===== src/rtl/pipeline_ctrl_pkg.sv =====
// Shared encodings for the pipeline hazard controller.
//   state_t : controller FSM states (RUN, MEM2, INT_DRAIN, INT_VEC)
//   PC_*    : pc_sel codes driven to the PC source mux
package pipeline_ctrl_pkg;

   typedef enum logic [1:0] {
      ST_RUN       = 2'd0,
      ST_MEM2      = 2'd1,
      ST_INT_DRAIN = 2'd2,
      ST_INT_VEC   = 2'd3
   } state_t;

   localparam logic [1:0] PC_SEQ    = 2'b00;
   localparam logic [1:0] PC_BRANCH = 2'b01;
   localparam logic [1:0] PC_VECTOR = 2'b10;

endpackage


===== src/rtl/load_use_detector.sv =====
// Load-use hazard compare between the load in DE and the sources of FD.
//   de_mem_read, de_reg_dst_num     : DE instruction is a load and its destination
//   fd_src{1,2}_num, fd_src{1,2}_used : FD source fields and their valid bits
//   hit_o                           : FD needs the value the DE load has not produced yet
module load_use_detector (
   input  logic       de_mem_read,
   input  logic [3:0] de_reg_dst_num,
   input  logic [2:0] fd_src1_num,
   input  logic [3:0] fd_src2_num,
   input  logic       fd_src1_used,
   input  logic       fd_src2_used,
   output logic       hit_o
);

   logic src1_match;
   logic src2_match;

   // Source 1 field is only 3 bits wide, so it can only alias the low registers.
   assign src1_match = fd_src1_used && ({1'b0, fd_src1_num} == de_reg_dst_num);
   assign src2_match = fd_src2_used && (fd_src2_num == de_reg_dst_num);
   assign hit_o      = de_mem_read && (src1_match || src2_match);

endmodule


===== src/rtl/pipeline_hazard_controller.sv =====
// Central pipeline sequencer: hold-enables and synchronous flushes for the
// FD/DE/EM/MW registers, PC write enable and PC source select.
//   clk, reset (active-low, async)
//   hazard inputs : load-use fields, branch_taken, mem_multi, int_req
//   outputs       : pc_en, pc_sel, *_en, *_flush, int_ack, ctrl_state
//
//   state     | meaning
//   ----------+-----------------------------------------------------------
//   RUN       | normal issue; load-use stall, branch flush, mem_multi entry
//   MEM2      | second cycle of a two-cycle memory op, returns to ret_state
//   INT_DRAIN | fetch blocked, FD flushed, older instructions retire
//   INT_VEC   | PC loads the interrupt vector, int_ack pulses
module pipeline_hazard_controller
   import pipeline_ctrl_pkg::*;
#(
   parameter int DRAIN_CYCLES = 3
) (
   input  logic       clk,
   input  logic       reset,
   input  logic       de_mem_read,
   input  logic [3:0] de_reg_dst_num,
   input  logic [2:0] fd_src1_num,
   input  logic [3:0] fd_src2_num,
   input  logic       fd_src1_used,
   input  logic       fd_src2_used,
   input  logic       branch_taken,
   input  logic       mem_multi,
   input  logic       int_req,
   output logic       pc_en,
   output logic [1:0] pc_sel,
   output logic       fd_en,
   output logic       de_en,
   output logic       em_en,
   output logic       mw_en,
   output logic       fd_flush,
   output logic       de_flush,
   output logic       em_flush,
   output logic       mw_flush,
   output logic       int_ack,
   output logic [2:0] ctrl_state
);

   localparam logic [2:0] DRAIN_LOAD = 3'(DRAIN_CYCLES - 1);

   state_t     state_q, state_d;
   state_t     ret_q, ret_d;
   logic [2:0] cnt_q, cnt_d;
   logic       pend_q, pend_d;
   logic       lu_hit;

   load_use_detector u_lu (
      .de_mem_read    (de_mem_read),
      .de_reg_dst_num (de_reg_dst_num),
      .fd_src1_num    (fd_src1_num),
      .fd_src2_num    (fd_src2_num),
      .fd_src1_used   (fd_src1_used),
      .fd_src2_used   (fd_src2_used),
      .hit_o          (lu_hit)
   );

   always_ff @(posedge clk or negedge reset) begin
      if (!reset) begin
         state_q <= ST_RUN;
         ret_q   <= ST_RUN;
         cnt_q   <= 3'd0;
         pend_q  <= 1'b0;
      end else begin
         state_q <= state_d;
         ret_q   <= ret_d;
         cnt_q   <= cnt_d;
         pend_q  <= pend_d;
      end
   end

   always_comb begin
      state_d  = state_q;
      ret_d    = ret_q;
      cnt_d    = cnt_q;
      pc_en    = 1'b1;
      pc_sel   = PC_SEQ;
      fd_en    = 1'b1;
      de_en    = 1'b1;
      em_en    = 1'b1;
      mw_en    = 1'b1;
      fd_flush = 1'b0;
      de_flush = 1'b0;
      em_flush = 1'b0;
      mw_flush = 1'b0;
      int_ack  = 1'b0;

      case (state_q)
         ST_RUN: begin
            if (mem_multi) begin
               pc_en    = 1'b0;
               fd_en    = 1'b0;
               de_en    = 1'b0;
               em_en    = 1'b0;
               mw_flush = 1'b1;
               ret_d    = ST_RUN;
               state_d  = ST_MEM2;
            end else begin
               if (branch_taken) begin
                  fd_flush = 1'b1;
                  de_flush = 1'b1;
                  pc_sel   = PC_BRANCH;
               end else if (lu_hit) begin
                  pc_en    = 1'b0;
                  fd_en    = 1'b0;
                  de_flush = 1'b1;
               end
               // Same-cycle int_req counts so entry latency is one cycle.
               if (pend_q || int_req) begin
                  state_d = ST_INT_DRAIN;
                  cnt_d   = DRAIN_LOAD;
               end
            end
         end
         ST_MEM2: begin
            // Second memory cycle during a drain still counts as a drain
            // cycle, so a two-cycle op only lengthens the drain by one.
            if (ret_q == ST_INT_DRAIN) begin
               pc_en    = 1'b0;
               fd_flush = 1'b1;
               if (cnt_q != 3'd0) cnt_d = cnt_q - 3'd1;
            end
            state_d = ret_q;
         end
         ST_INT_DRAIN: begin
            pc_en    = 1'b0;
            fd_flush = 1'b1;
            if (mem_multi) begin
               fd_en    = 1'b0;
               de_en    = 1'b0;
               em_en    = 1'b0;
               mw_flush = 1'b1;
               ret_d    = ST_INT_DRAIN;
               state_d  = ST_MEM2;
            end else begin
               if (branch_taken) begin
                  de_flush = 1'b1;
                  pc_sel   = PC_BRANCH;
                  pc_en    = 1'b1;
               end
               if (cnt_q == 3'd0) state_d = ST_INT_VEC;
               else               cnt_d   = cnt_q - 3'd1;
            end
         end
         ST_INT_VEC: begin
            pc_sel  = PC_VECTOR;
            int_ack = 1'b1;
            state_d = ST_RUN;
         end
         default: state_d = ST_RUN;
      endcase

      // A request arriving with the ack is kept so it is taken after RUN.
      pend_d = int_req || (pend_q && !int_ack);

      if (!reset) begin
         pc_en    = 1'b1;
         pc_sel   = PC_SEQ;
         fd_en    = 1'b1;
         de_en    = 1'b1;
         em_en    = 1'b1;
         mw_en    = 1'b1;
         fd_flush = 1'b0;
         de_flush = 1'b0;
         em_flush = 1'b0;
         mw_flush = 1'b0;
         int_ack  = 1'b0;
      end
   end

   assign ctrl_state = {1'b0, state_q};

endmodule


===== config.mk =====
export PLATFORM = asap7
export DESIGN_NAME = pipeline_hazard_controller
export DESIGN_NICKNAME = d
export VERILOG_FILES = /design/src/rtl/pipeline_ctrl_pkg.sv /design/src/rtl/load_use_detector.sv /design/src/rtl/pipeline_hazard_controller.sv
export SDC_FILE = /design/constraint.sdc
export NUM_CORES = 1
export LEC_CHECK = 0
export BUFFER_PORTS_ARGS = -buffer_cell BUFx2_ASAP7_75t_R
export CORE_MARGIN = 1
export CORE_UTILIZATION = 47
export CORNER = WC
export CTS_CLUSTER_SIZE = 30
export DETAILED_ROUTE_END_ITERATION = 7
export PLACE_DENSITY = 0.79
export SLEW_MARGIN = 10
export SYNTH_ARGS = -nofsm -noshare
export SYNTH_HDL_FRONTEND = slang
export SYNTH_HIERARCHICAL = 1
export SYNTH_MINIMUM_KEEP_SIZE = 0
export SYNTH_SLANG_ARGS = --single-unit

===== constraint.sdc =====
# times in ps, capacitances in fF
create_clock -name clk -period 400 [get_ports clk]
set_input_delay 20 -clock clk [delete_from_list [all_inputs] [get_ports clk]]
set_output_delay 20 -clock clk [all_outputs]
set_load 1 [all_outputs]

# [Yosys cells after proc, flatten, opt, wreduce, memory -nomap -nowiden]
# Index checks and enable logic that the tools add are counted.
[totals] regBits=8 latch_bits=0 mem_bits_rw=0 rom_bits=0 word_cells=83 mem_count=0
[classes] addsub=1 multipliers=0 n_div=0 order_cmp=0 n_eq_ne=16 n_shift=0 mux=45 bitwise=0 reduce_logical=17
[ops] cell="1-bit 2-to-1 mux" count=23
[ops] cell="3-bit 2-to-1 mux" count=6
[ops] cell="2-bit 2-to-1 mux" count=8
[ops] cell="2-bit inequality test (second input constant)" count=8
[ops] cell="3-bit one-hot mux with 3 select lines" count=1
[ops] cell="2-bit one-hot mux with 2 select lines" count=2
[ops] cell="2-bit one-hot mux with 4 select lines" count=1
[ops] cell="7-bit AND reduction" count=1
[ops] cell="2-bit equality test (second input constant)" count=3
[ops] cell="3-bit inequality test (second input constant)" count=2
[ops] cell="1-bit one-hot mux with 3 select lines" count=2
[ops] cell="3-bit nonzero test" count=2
[ops] cell="3-bit by 4-bit equality test with 1-bit output" count=1
[ops] cell="4-bit equality test" count=1
[ops] cell="1-bit logical AND" count=4
[ops] cell="1-bit one-hot mux with 2 select lines" count=2
[ops] cell="3-bit logical NOT" count=1
[ops] cell="1-bit logical OR" count=3
[ops] cell="3-bit AND reduction" count=1
[ops] cell="3-bit by 1-bit subtractor with 3-bit output (second input constant)" count=1
[ops] cell="2-bit by 1-bit equality test with 1-bit output (second input constant)" count=1
[ops] cell="2-bit logical NOT" count=1
[ops] cell="2-bit AND reduction" count=1
[ops] cell="2-bit nonzero test" count=1
[ops] cell="other kinds (2)" count=2

# [Longest topological paths before layout]
# Gate-level depths: netlist of run 1.
[depth] depth_word=9 mapped_depth=7 ltp_nobuf=7

# [Modules after synthesis]
# The synthesis of run 1 kept the hierarchy.
[by_module_without_submodules] mod="pipeline_hazard_controller" n_inst=1 cells_per_inst=64 area_each_um2=7.902 seq_area_each_um2=2.654
[by_module_without_submodules] mod="load_use_detector" n_inst=1 cells_per_inst=14 area_each_um2=1.764 seq_area_each_um2=0.000

# [Worst setup path after synthesis of run 1]
# Ideal clock, no wire load.
[synth_timing] kind="reg2reg" from="reg state_q[0]" to="reg cnt_q[1]" arrival_ps=285.8 t_required_ps=361.9 path_slack_ps=76.0 path_stages_with_launch=5 n_path_buf=1 cell_sequence="DFFASRHQNx1 > BUFx2 > OR4x1 > OA211x2 > AOI211x1"
[synth_via] elab_chain_cells=3 word_cells_on_any_way=12 cone_classes="8 x eq/ne; 1 x mux; 3 x reduce/logical"
[synth_lines] item="start, declared" line="pipeline_hazard_controller.sv:45" rtl="state_t state_q, state_d;"
[synth_lines] item="start signal, assigned" line="pipeline_hazard_controller.sv:68" rtl="state_q <= state_d;"
[synth_lines] item="2-bit equality test (tied with other cells)" line="pipeline_hazard_controller.sv:91" rtl="case (state_q)"
[synth_lines] item="2-bit inequality test (no line) / 3-bit nonzero test (equally long branches)"
[synth_lines] item="7-bit AND reduction (no line)"
[synth_lines] item="end signal, assigned" line="pipeline_hazard_controller.sv:70" rtl="cnt_q <= cnt_d;"
[synth_lines] item="end, declared" line="pipeline_hazard_controller.sv:47" rtl="logic [2:0] cnt_q, cnt_d;"
# Parallel ways exist; a longest one is shown, timed or not.
# A chain may end at the register's enable or synchronous reset.

# [Final worst setup path of run 1]
[layout_timing] from="reg state_q[1]" to="out fd_en"
[layout_via] elab_chain_cells=3 word_cells_on_any_way=4 cone_classes="1 x eq/ne; 2 x mux; 1 x reduce/logical"
[layout_lines] item="2-bit equality test / 2-bit logical NOT (equally long branches)" line="pipeline_hazard_controller.sv:91"
[layout_lines] item="1-bit one-hot mux with 2 select lines (*)" line="pipeline_hazard_controller.sv:91"
[layout_lines] item="1-bit 2-to-1 mux (*)" line="pipeline_hazard_controller.sv:159" rtl="if (!reset) begin"
[layout_lines] item="end, declared" line="pipeline_hazard_controller.sv:31" rtl="output logic fd_en,"
# Mark *: on every way between the ends. The rest lies on a longest branch, timed or not.

==> flow_metrics.tcl, run 1 <==
set metrics [dict create \
    slew_headroom_pct 65.2 \
    hold_viol_final 0 \
    vdd_drop_max_mv 3.93 \
    wl_m2_um 59 \
    ys_top_cells_by_area "DFFASRHQNx1, XNOR2x1, AND2x2" \
    rsz0062_at_grt "false" \
    place_hpwl_um 164 \
    synth.most_common_cell "INVx1" \
    max_freq_mhz 2620 \
    cts_root_buf "BUFx2" \
    seq_area_frac_synth_pct 27.5 \
    cts_tree "done" \
    drt_iter0_drc 34 \
    max-cap-violations 0 \
    worstHoldPathType "in -> reg" \
    m4WireLength_um 30 \
    leakagePower_nw 134 \
    yosys-top-cells-count "INVx1, AND2x2, DFFASRHQNx1" \
    synth_largest_area_cell "DFFASRHQNx1" \
    min_from "mem_multi" \
    critPathLaunch "state_q[1]" \
    floorplan.initialDensity_pct 49.9 \
    clock-sinks 7 \
    synth_area_per_cell_um2 0.124 \
    critPathMaxFanout 4 \
    die_w_um 6.54 \
    final_cell_area_um2 13.3 \
    slew_viol_final 0 \
    fin_crit_sh_pct 95.3 \
    route.detailed.drc 0 \
    status "completed" \
    grt_pass1_vias 795 \
    n_antenna_cell 0 \
    vias_per_cell 5.06 \
    vias 774 \
    track_usage_pct 5.74 \
    synthFlopType "DFFASRHQNx1" \
    die_h_um 6.54 \
    htreeDepth 1 \
    path_class "reg -> out" \
    highest_layer "M5" \
    portBuffers 30 \
    pin_count 34 \
    firstDrtPassIters 2 \
    grt_pass1_wl_um 305 \
    r2r-start "state_q[1]" \
    die_area_um2 42.7 \
    synth_cell_types 24 \
    cp.arrival_ps 361 \
    cts_made_buffers 3 \
    cts_resized 0 \
    clk_pin_slew_ps 21 \
    period_minus_slack_ps 381 \
    tightest_slew_ps 111 \
    finalNetCount 141 \
    yosysWarnings 33 \
    layout-drive-gt1-share_pct 50.4 \
    skew_ps 2.87 \
    syn_inst 78 \
    syn_to_final_growth_pct 37.9 \
    ys_ff_latch 7 \
    cp-start-kind "flip-flop" \
    critical_path.endpoint_type "output port" \
    cts_buffer_depth 2 \
    coreArea_um2 19.4 \
    crit_required_ps 380 \
    placed_area_um2 12.6 \
    syn_area_um2 9.67 \
    dr_wl_m3_um 86 \
    p_per_area_mw_per_mm2 6840 \
    rows 16 \
    gp_congestion 0.509 \
    wl_per_cell_um 1.23 \
    grt_max_degree 9 \
    clkLatencyLatePin_ps 53 \
    fin_setup_tns_ps 0 \
    wl_um 188 \
    synth_top_area_share_pct 27.5 \
    async_reset_ff_share_pct 100 \
    detail-route-antenna-nets 0 \
    gr-total-overflow 0 \
    setup_viol 0 \
]
==> cell type report <==
class	instances	area, um^2
flip-flops and latches	7	2.65
inverters	12	0.627
clock buffers	4	0.292
repair buffers	38	2.78
well taps	32	0.933
tie cells	10	0.437
multi-input cells	50	5.60
fillers	118	6.04
==> sequential cells by signal (all words and copies together), names as in the netlist <==
register / flops
ret_q: 1
pend_q: 1
cnt_q: 3
state_q: 2
==> critical path, cell delays in order (launching register included) <==
cell         delay [ps]
DFFASRHQNx1         134
BUFx2                60
AO21x1               39
OR3x1                44
BUFx2                31
==> through the flow <==
stage / power, mW / util, % / setup slack (ps) / hold WS (ps) / cells
finish: 0.0912 / 68.8 / 18.8 / 14.8 / 153
global route: 0.0956 / 68.8 / 6.77 / 13.6 / 153
CTS: 0.0898 / 67.6 / 2.23 / 14.7 / 150
detailed placement: 0.0762 / 65.0 / 39.3 / 29.1 / 143
global placement: 0.0754 / 65.0 / 40.9 / 29.6 / 143
floorplan: 0.0673 / - / 76.0 / -8.25 / 86
==> final timing paths <==
| kind | to | slack [ps] | depth (start not counted) |
|---|---|---|---|
| min in group asynchronous | ret_q[1] | 26 | 3 |
| min | state_q[0] | 15 | 2 |
| min reg2reg | pend_q | 79 | 1 |
| max | fd_en | 19 | 4 |
| max in group asynchronous | cnt_q[0] | 351 | 3 |
| max reg2reg | cnt_q[1] | 27 | 5 |
==> power by group <==
| group | leakage [nW] | switching [mW] | total, mW | internal, mW |
|---|---|---|---|---|
| clock network | 3.77 | 0.00543 | 0.0132 | 0.00780 |
| registers | 17.0 | 0.00490 | 0.0258 | 0.0209 |
| logic | 114 | 0.0242 | 0.0522 | 0.0278 |
| total | 134 | 0.0346 | 0.0912 | 0.0565 |
==> routing by layer <==
layer | GRT usage, % | vias up
M1 | - | 322
M2 | 9.99 | 387
M3 | 10.6 | 50
M4 | 5.10 | 15
M5 | 2.77 | 0
M6 | 0 | 0
M7 | 0 | -
==> layout by cell type (no fill, tap or decap) <==
cell         instances
OR3x1                1
AO211x2              1
DFFASRHQNx1          7
AND5x1               1
OA211x2              5
TIELOx1              2
AOI211x1             1
BUFx3                1
XOR2x2               1
OAI21x1              4
AND3x1               6
INVx8                1
AO21x2               1
TIEHIx1              8
AND2x2               7
AOI21x1              1
OA21x2               3
NAND2x1              3
XNOR2x1              6
OR4x1                1
BUFx2               41
AO21x1               6
NOR2x1               2
INVx1               11
==> cell families after synthesis <==
group	synth area share, %
compound gates	25.9
buf+inv	13.7
xor+xnor	12.5
other cells	0.905
simple gates	19.5
flops	27.5
==> repair_timing <==
item                                    in CTS  in global routing
hold buffers                                 3                  0
setup buffers                                0                  3
hold endpoints to repair                     8                  0
endpoints found under the setup margin       0                  3
(Power assumes the default switching activity.)
==> run 2, diff against run 1 <==
--- a/config.mk
+++ b/config.mk
@@ -5,13 +5,14 @@
 export SDC_FILE = /design/constraint.sdc
 export NUM_CORES = 1
 export LEC_CHECK = 0
+export ABC_AREA = 1
 export BUFFER_PORTS_ARGS = -buffer_cell BUFx2_ASAP7_75t_R
 export CORE_MARGIN = 1
-export CORE_UTILIZATION = 47
+export CORE_UTILIZATION = 49
 export CORNER = WC
 export CTS_CLUSTER_SIZE = 30
 export DETAILED_ROUTE_END_ITERATION = 7
-export PLACE_DENSITY = 0.79
+export PLACE_DENSITY = 0.8
 export SLEW_MARGIN = 10
 export SYNTH_ARGS = -nofsm -noshare
 export SYNTH_HDL_FRONTEND = slang
==> run 2 against run 1 <==
  * Core utilization is 2.0 points lower
  * Combinational power is 76% higher
  * Clock skew is 0.52 ps higher
  * Sequential cell count stayed put
  * Sequential share of layout area is 1.7 points lower
  * Worst hold slack better by 8.9 ps
  * First-iteration DRC count is 2.9% higher
  * Clock power is 5% higher
  * Largest power group unchanged
  * Highest routed layer unchanged
  * Critical endpoint unchanged
  * Wire length is 12% higher
  * Final cell count is 9.8% higher
  * Final area is 9.4% higher
==> flow_metrics.tcl, run 2 <==
set metrics [dict create \
    die_h_um 6.78 \
    n_antenna_cell 0 \
    rsz0062_at_grt "false" \
    async_reset_ff_share_pct 100 \
    placed_area_um2 14.1 \
    wl_per_cell_um 1.25 \
    cts_tree "done" \
    largest_reg_flops 3 \
    pre_cts_ws_ps 70.4 \
    rr_endpoint "cnt_q[0]" \
    skew_ps 3.39 \
    reg2reg_depth 5 \
    leakagePower_nw 139 \
    status "completed" \
    coreArea_um2 21.8 \
    clockPowerShare_pct 9.8 \
    top_register "cnt_q" \
    cts_root_buf "BUFx2" \
    ys_ff_latch 7 \
    synth_largest_area_cell "DFFASRHQNx1" \
    grt_pass1_vias 900 \
    crit_end "fd_en" \
    switching_share_pct 47.3 \
    synth_top_area_share_pct 23.7 \
    critPathLaunch "state_q[0]" \
    cp-start-kind "flip-flop" \
    period_minus_slack_ps 386 \
    slew_headroom_pct 62.6 \
    crit_required_ps 380 \
    postCtsHoldBufs 3 \
    tightest_slew_ps 120 \
    cts_made_buffers 3 \
    syn_area_um2 11.2 \
    dr_wl_m3_um 105 \
    die_area_um2 46.0 \
    rows 17 \
    yosys-top-cells-count "INVx1, NAND2x1, NOR2x1, DFFASRHQNx1" \
    grt_pass1_wl_um 358 \
    utilization_pct 66.8 \
    fin_ws_ps 13.7 \
    clock-sinks 7 \
    syn_inst 96 \
    hold_viol_final 0 \
    fin_crit_sh_pct 96.6 \
    finalPower_mw 0.142 \
    portBuffers 30 \
    fin_setup_tns_ps 0 \
    clk_pin_slew_ps 22 \
    reg_top3 "cnt_q x3, state_q x2" \
    gp_congestion 0.476 \
    track_usage_pct 6.47 \
    dpl.cell_count 161 \
    place_hpwl_um 192 \
    cts_buffer_depth 2 \
    comb_power_share_pct 64.6 \
    wl_m2_um 62 \
    synth_cell_types 24 \
    p_sw_mw 0.0672 \
    grt_max_degree 9 \
    power_frac_seq_pct 25.6 \
    seq_area_frac_synth_pct 23.7 \
    path_class "reg -> out" \
    die_w_um 6.78 \
    max_freq_mhz 2590 \
    vdd_drop_max_mv 3.66 \
    layout-drive-gt1-share_pct 40.3 \
    pin_count 34 \
    cp.arrival_ps 366 \
    ff2ff_setup_slack_ps 72 \
    ys_top_cells_by_area "DFFASRHQNx1, NAND2x1, NOR2x1" \
    firstDrtPassIters 3 \
    synthFlopType "DFFASRHQNx1" \
    r2r-start "state_q[0]" \
    slew_viol_final 0 \
    critical_path.endpoint_type "output port" \
    vias_per_cell 4.98 \
    postCtsSetupBuffers 0 \
    mostFrequentLayoutCell "BUFx2" \
    final_cell_area_um2 14.6 \
    p_per_area_mw_per_mm2 9750 \
    min_from "int_req" \
    yosysWarnings 33 \
    wl_um 210 \
    critPathMaxFanout 8 \
    detail-route-antenna-nets 0 \
    htreeDepth 1 \
    whs_ps 23.6 \
    route.detailed.drc 0 \
    final_cells 168 \
    max-cap-violations 0 \
    worstHoldPathType "in -> reg" \
    cts_resized 0 \
    drt_iter0_drc 35 \
    clkLatencyLatePin_ps 55 \
    synth_area_per_cell_um2 0.117 \
    setup_viol 0 \
    vias 837 \
    syn_to_final_growth_pct 30.2 \
    internal-power_mw 0.0749 \
    gr-total-overflow 0 \
    finalNetCount 154 \
    final_cell_mix "BUFx2, INVx1, NAND2x1, NOR2x1, TIEHIx1" \
    floorplan.initialDensity_pct 51.3 \
    m4WireLength_um 27 \
]
## run 2: cell types whose count changed after synthesis, sizes merged, moves of 2 or more
cell	before	now
OA211	5	0
INV	12	18
AOI21	1	6
AND2	7	5
NAND3	0	3
NOR2	2	11
OA21	3	1
AO21	7	5
NAND2	3	13
OAI21	4	6
XOR2	1	4
XNOR2	6	2
## run 2: worst min path at each step
| stage | to | slack, ps | depth (start not counted) |
|---|---|---|---|
| after floorplan | cnt_q[0] | -8 | 0 |
| after global placement | cnt_q[1] | 32 | 1 |
| after detailed placement | cnt_q[1] | 32 | 1 |
| after CTS | pend_q | 22 | 3 |
| after global routing | pend_q | 23 | 3 |
| final | pend_q | 24 | 3 |
## run 2: area by class of cell
class | count | area (um^2)
timing repair buffer | 33 | 2.41
tie | 10 | 0.437
tap | 34 | 0.991
clock buffer | 4 | 0.292
inverter | 18 | 0.889
multi-input combinational | 62 | 6.91
sequential | 7 | 2.65
fill | 136 | 7.23
## run 2: power by group through the flow
stage          logic (mW)  clock network, mW  registers, mW
2_1_floorplan      0.0853                  0         0.0308
3_3_place_gp       0.0896                  0         0.0363
3_5_place_dp       0.0915                  0         0.0368
4_1_cts            0.0923             0.0140         0.0365
5_1_grt            0.0964             0.0146         0.0371
6_report           0.0919             0.0139         0.0364
## run 2: worst max-delay path, stage by stage (launching register included)
cell         delay (ps)
DFFASRHQNx1         137
AND2x4               61
NAND2x1              17
AO21x1               40
OAI21x1              21
BUFx2                33
## run 2: per-layer routing
metal	vias to the layer above	track usage, %	share of wire (%)
M3	55	14.3	50
M2	411	10.8	30
M5	0	3.05	7.1
M4	21	3.37	13
M1	350	-	-
M6	0	0	0
M7	-	0	0
## run 2: cell families after synthesis
kind of cell	Yosys count	share of synthesized area [%]
simple gates	38	35.4
buf+inv	25	13.8
compound gates	18	17.3
flops	7	23.7
xor+xnor	6	8.98
other cells	2	0.781
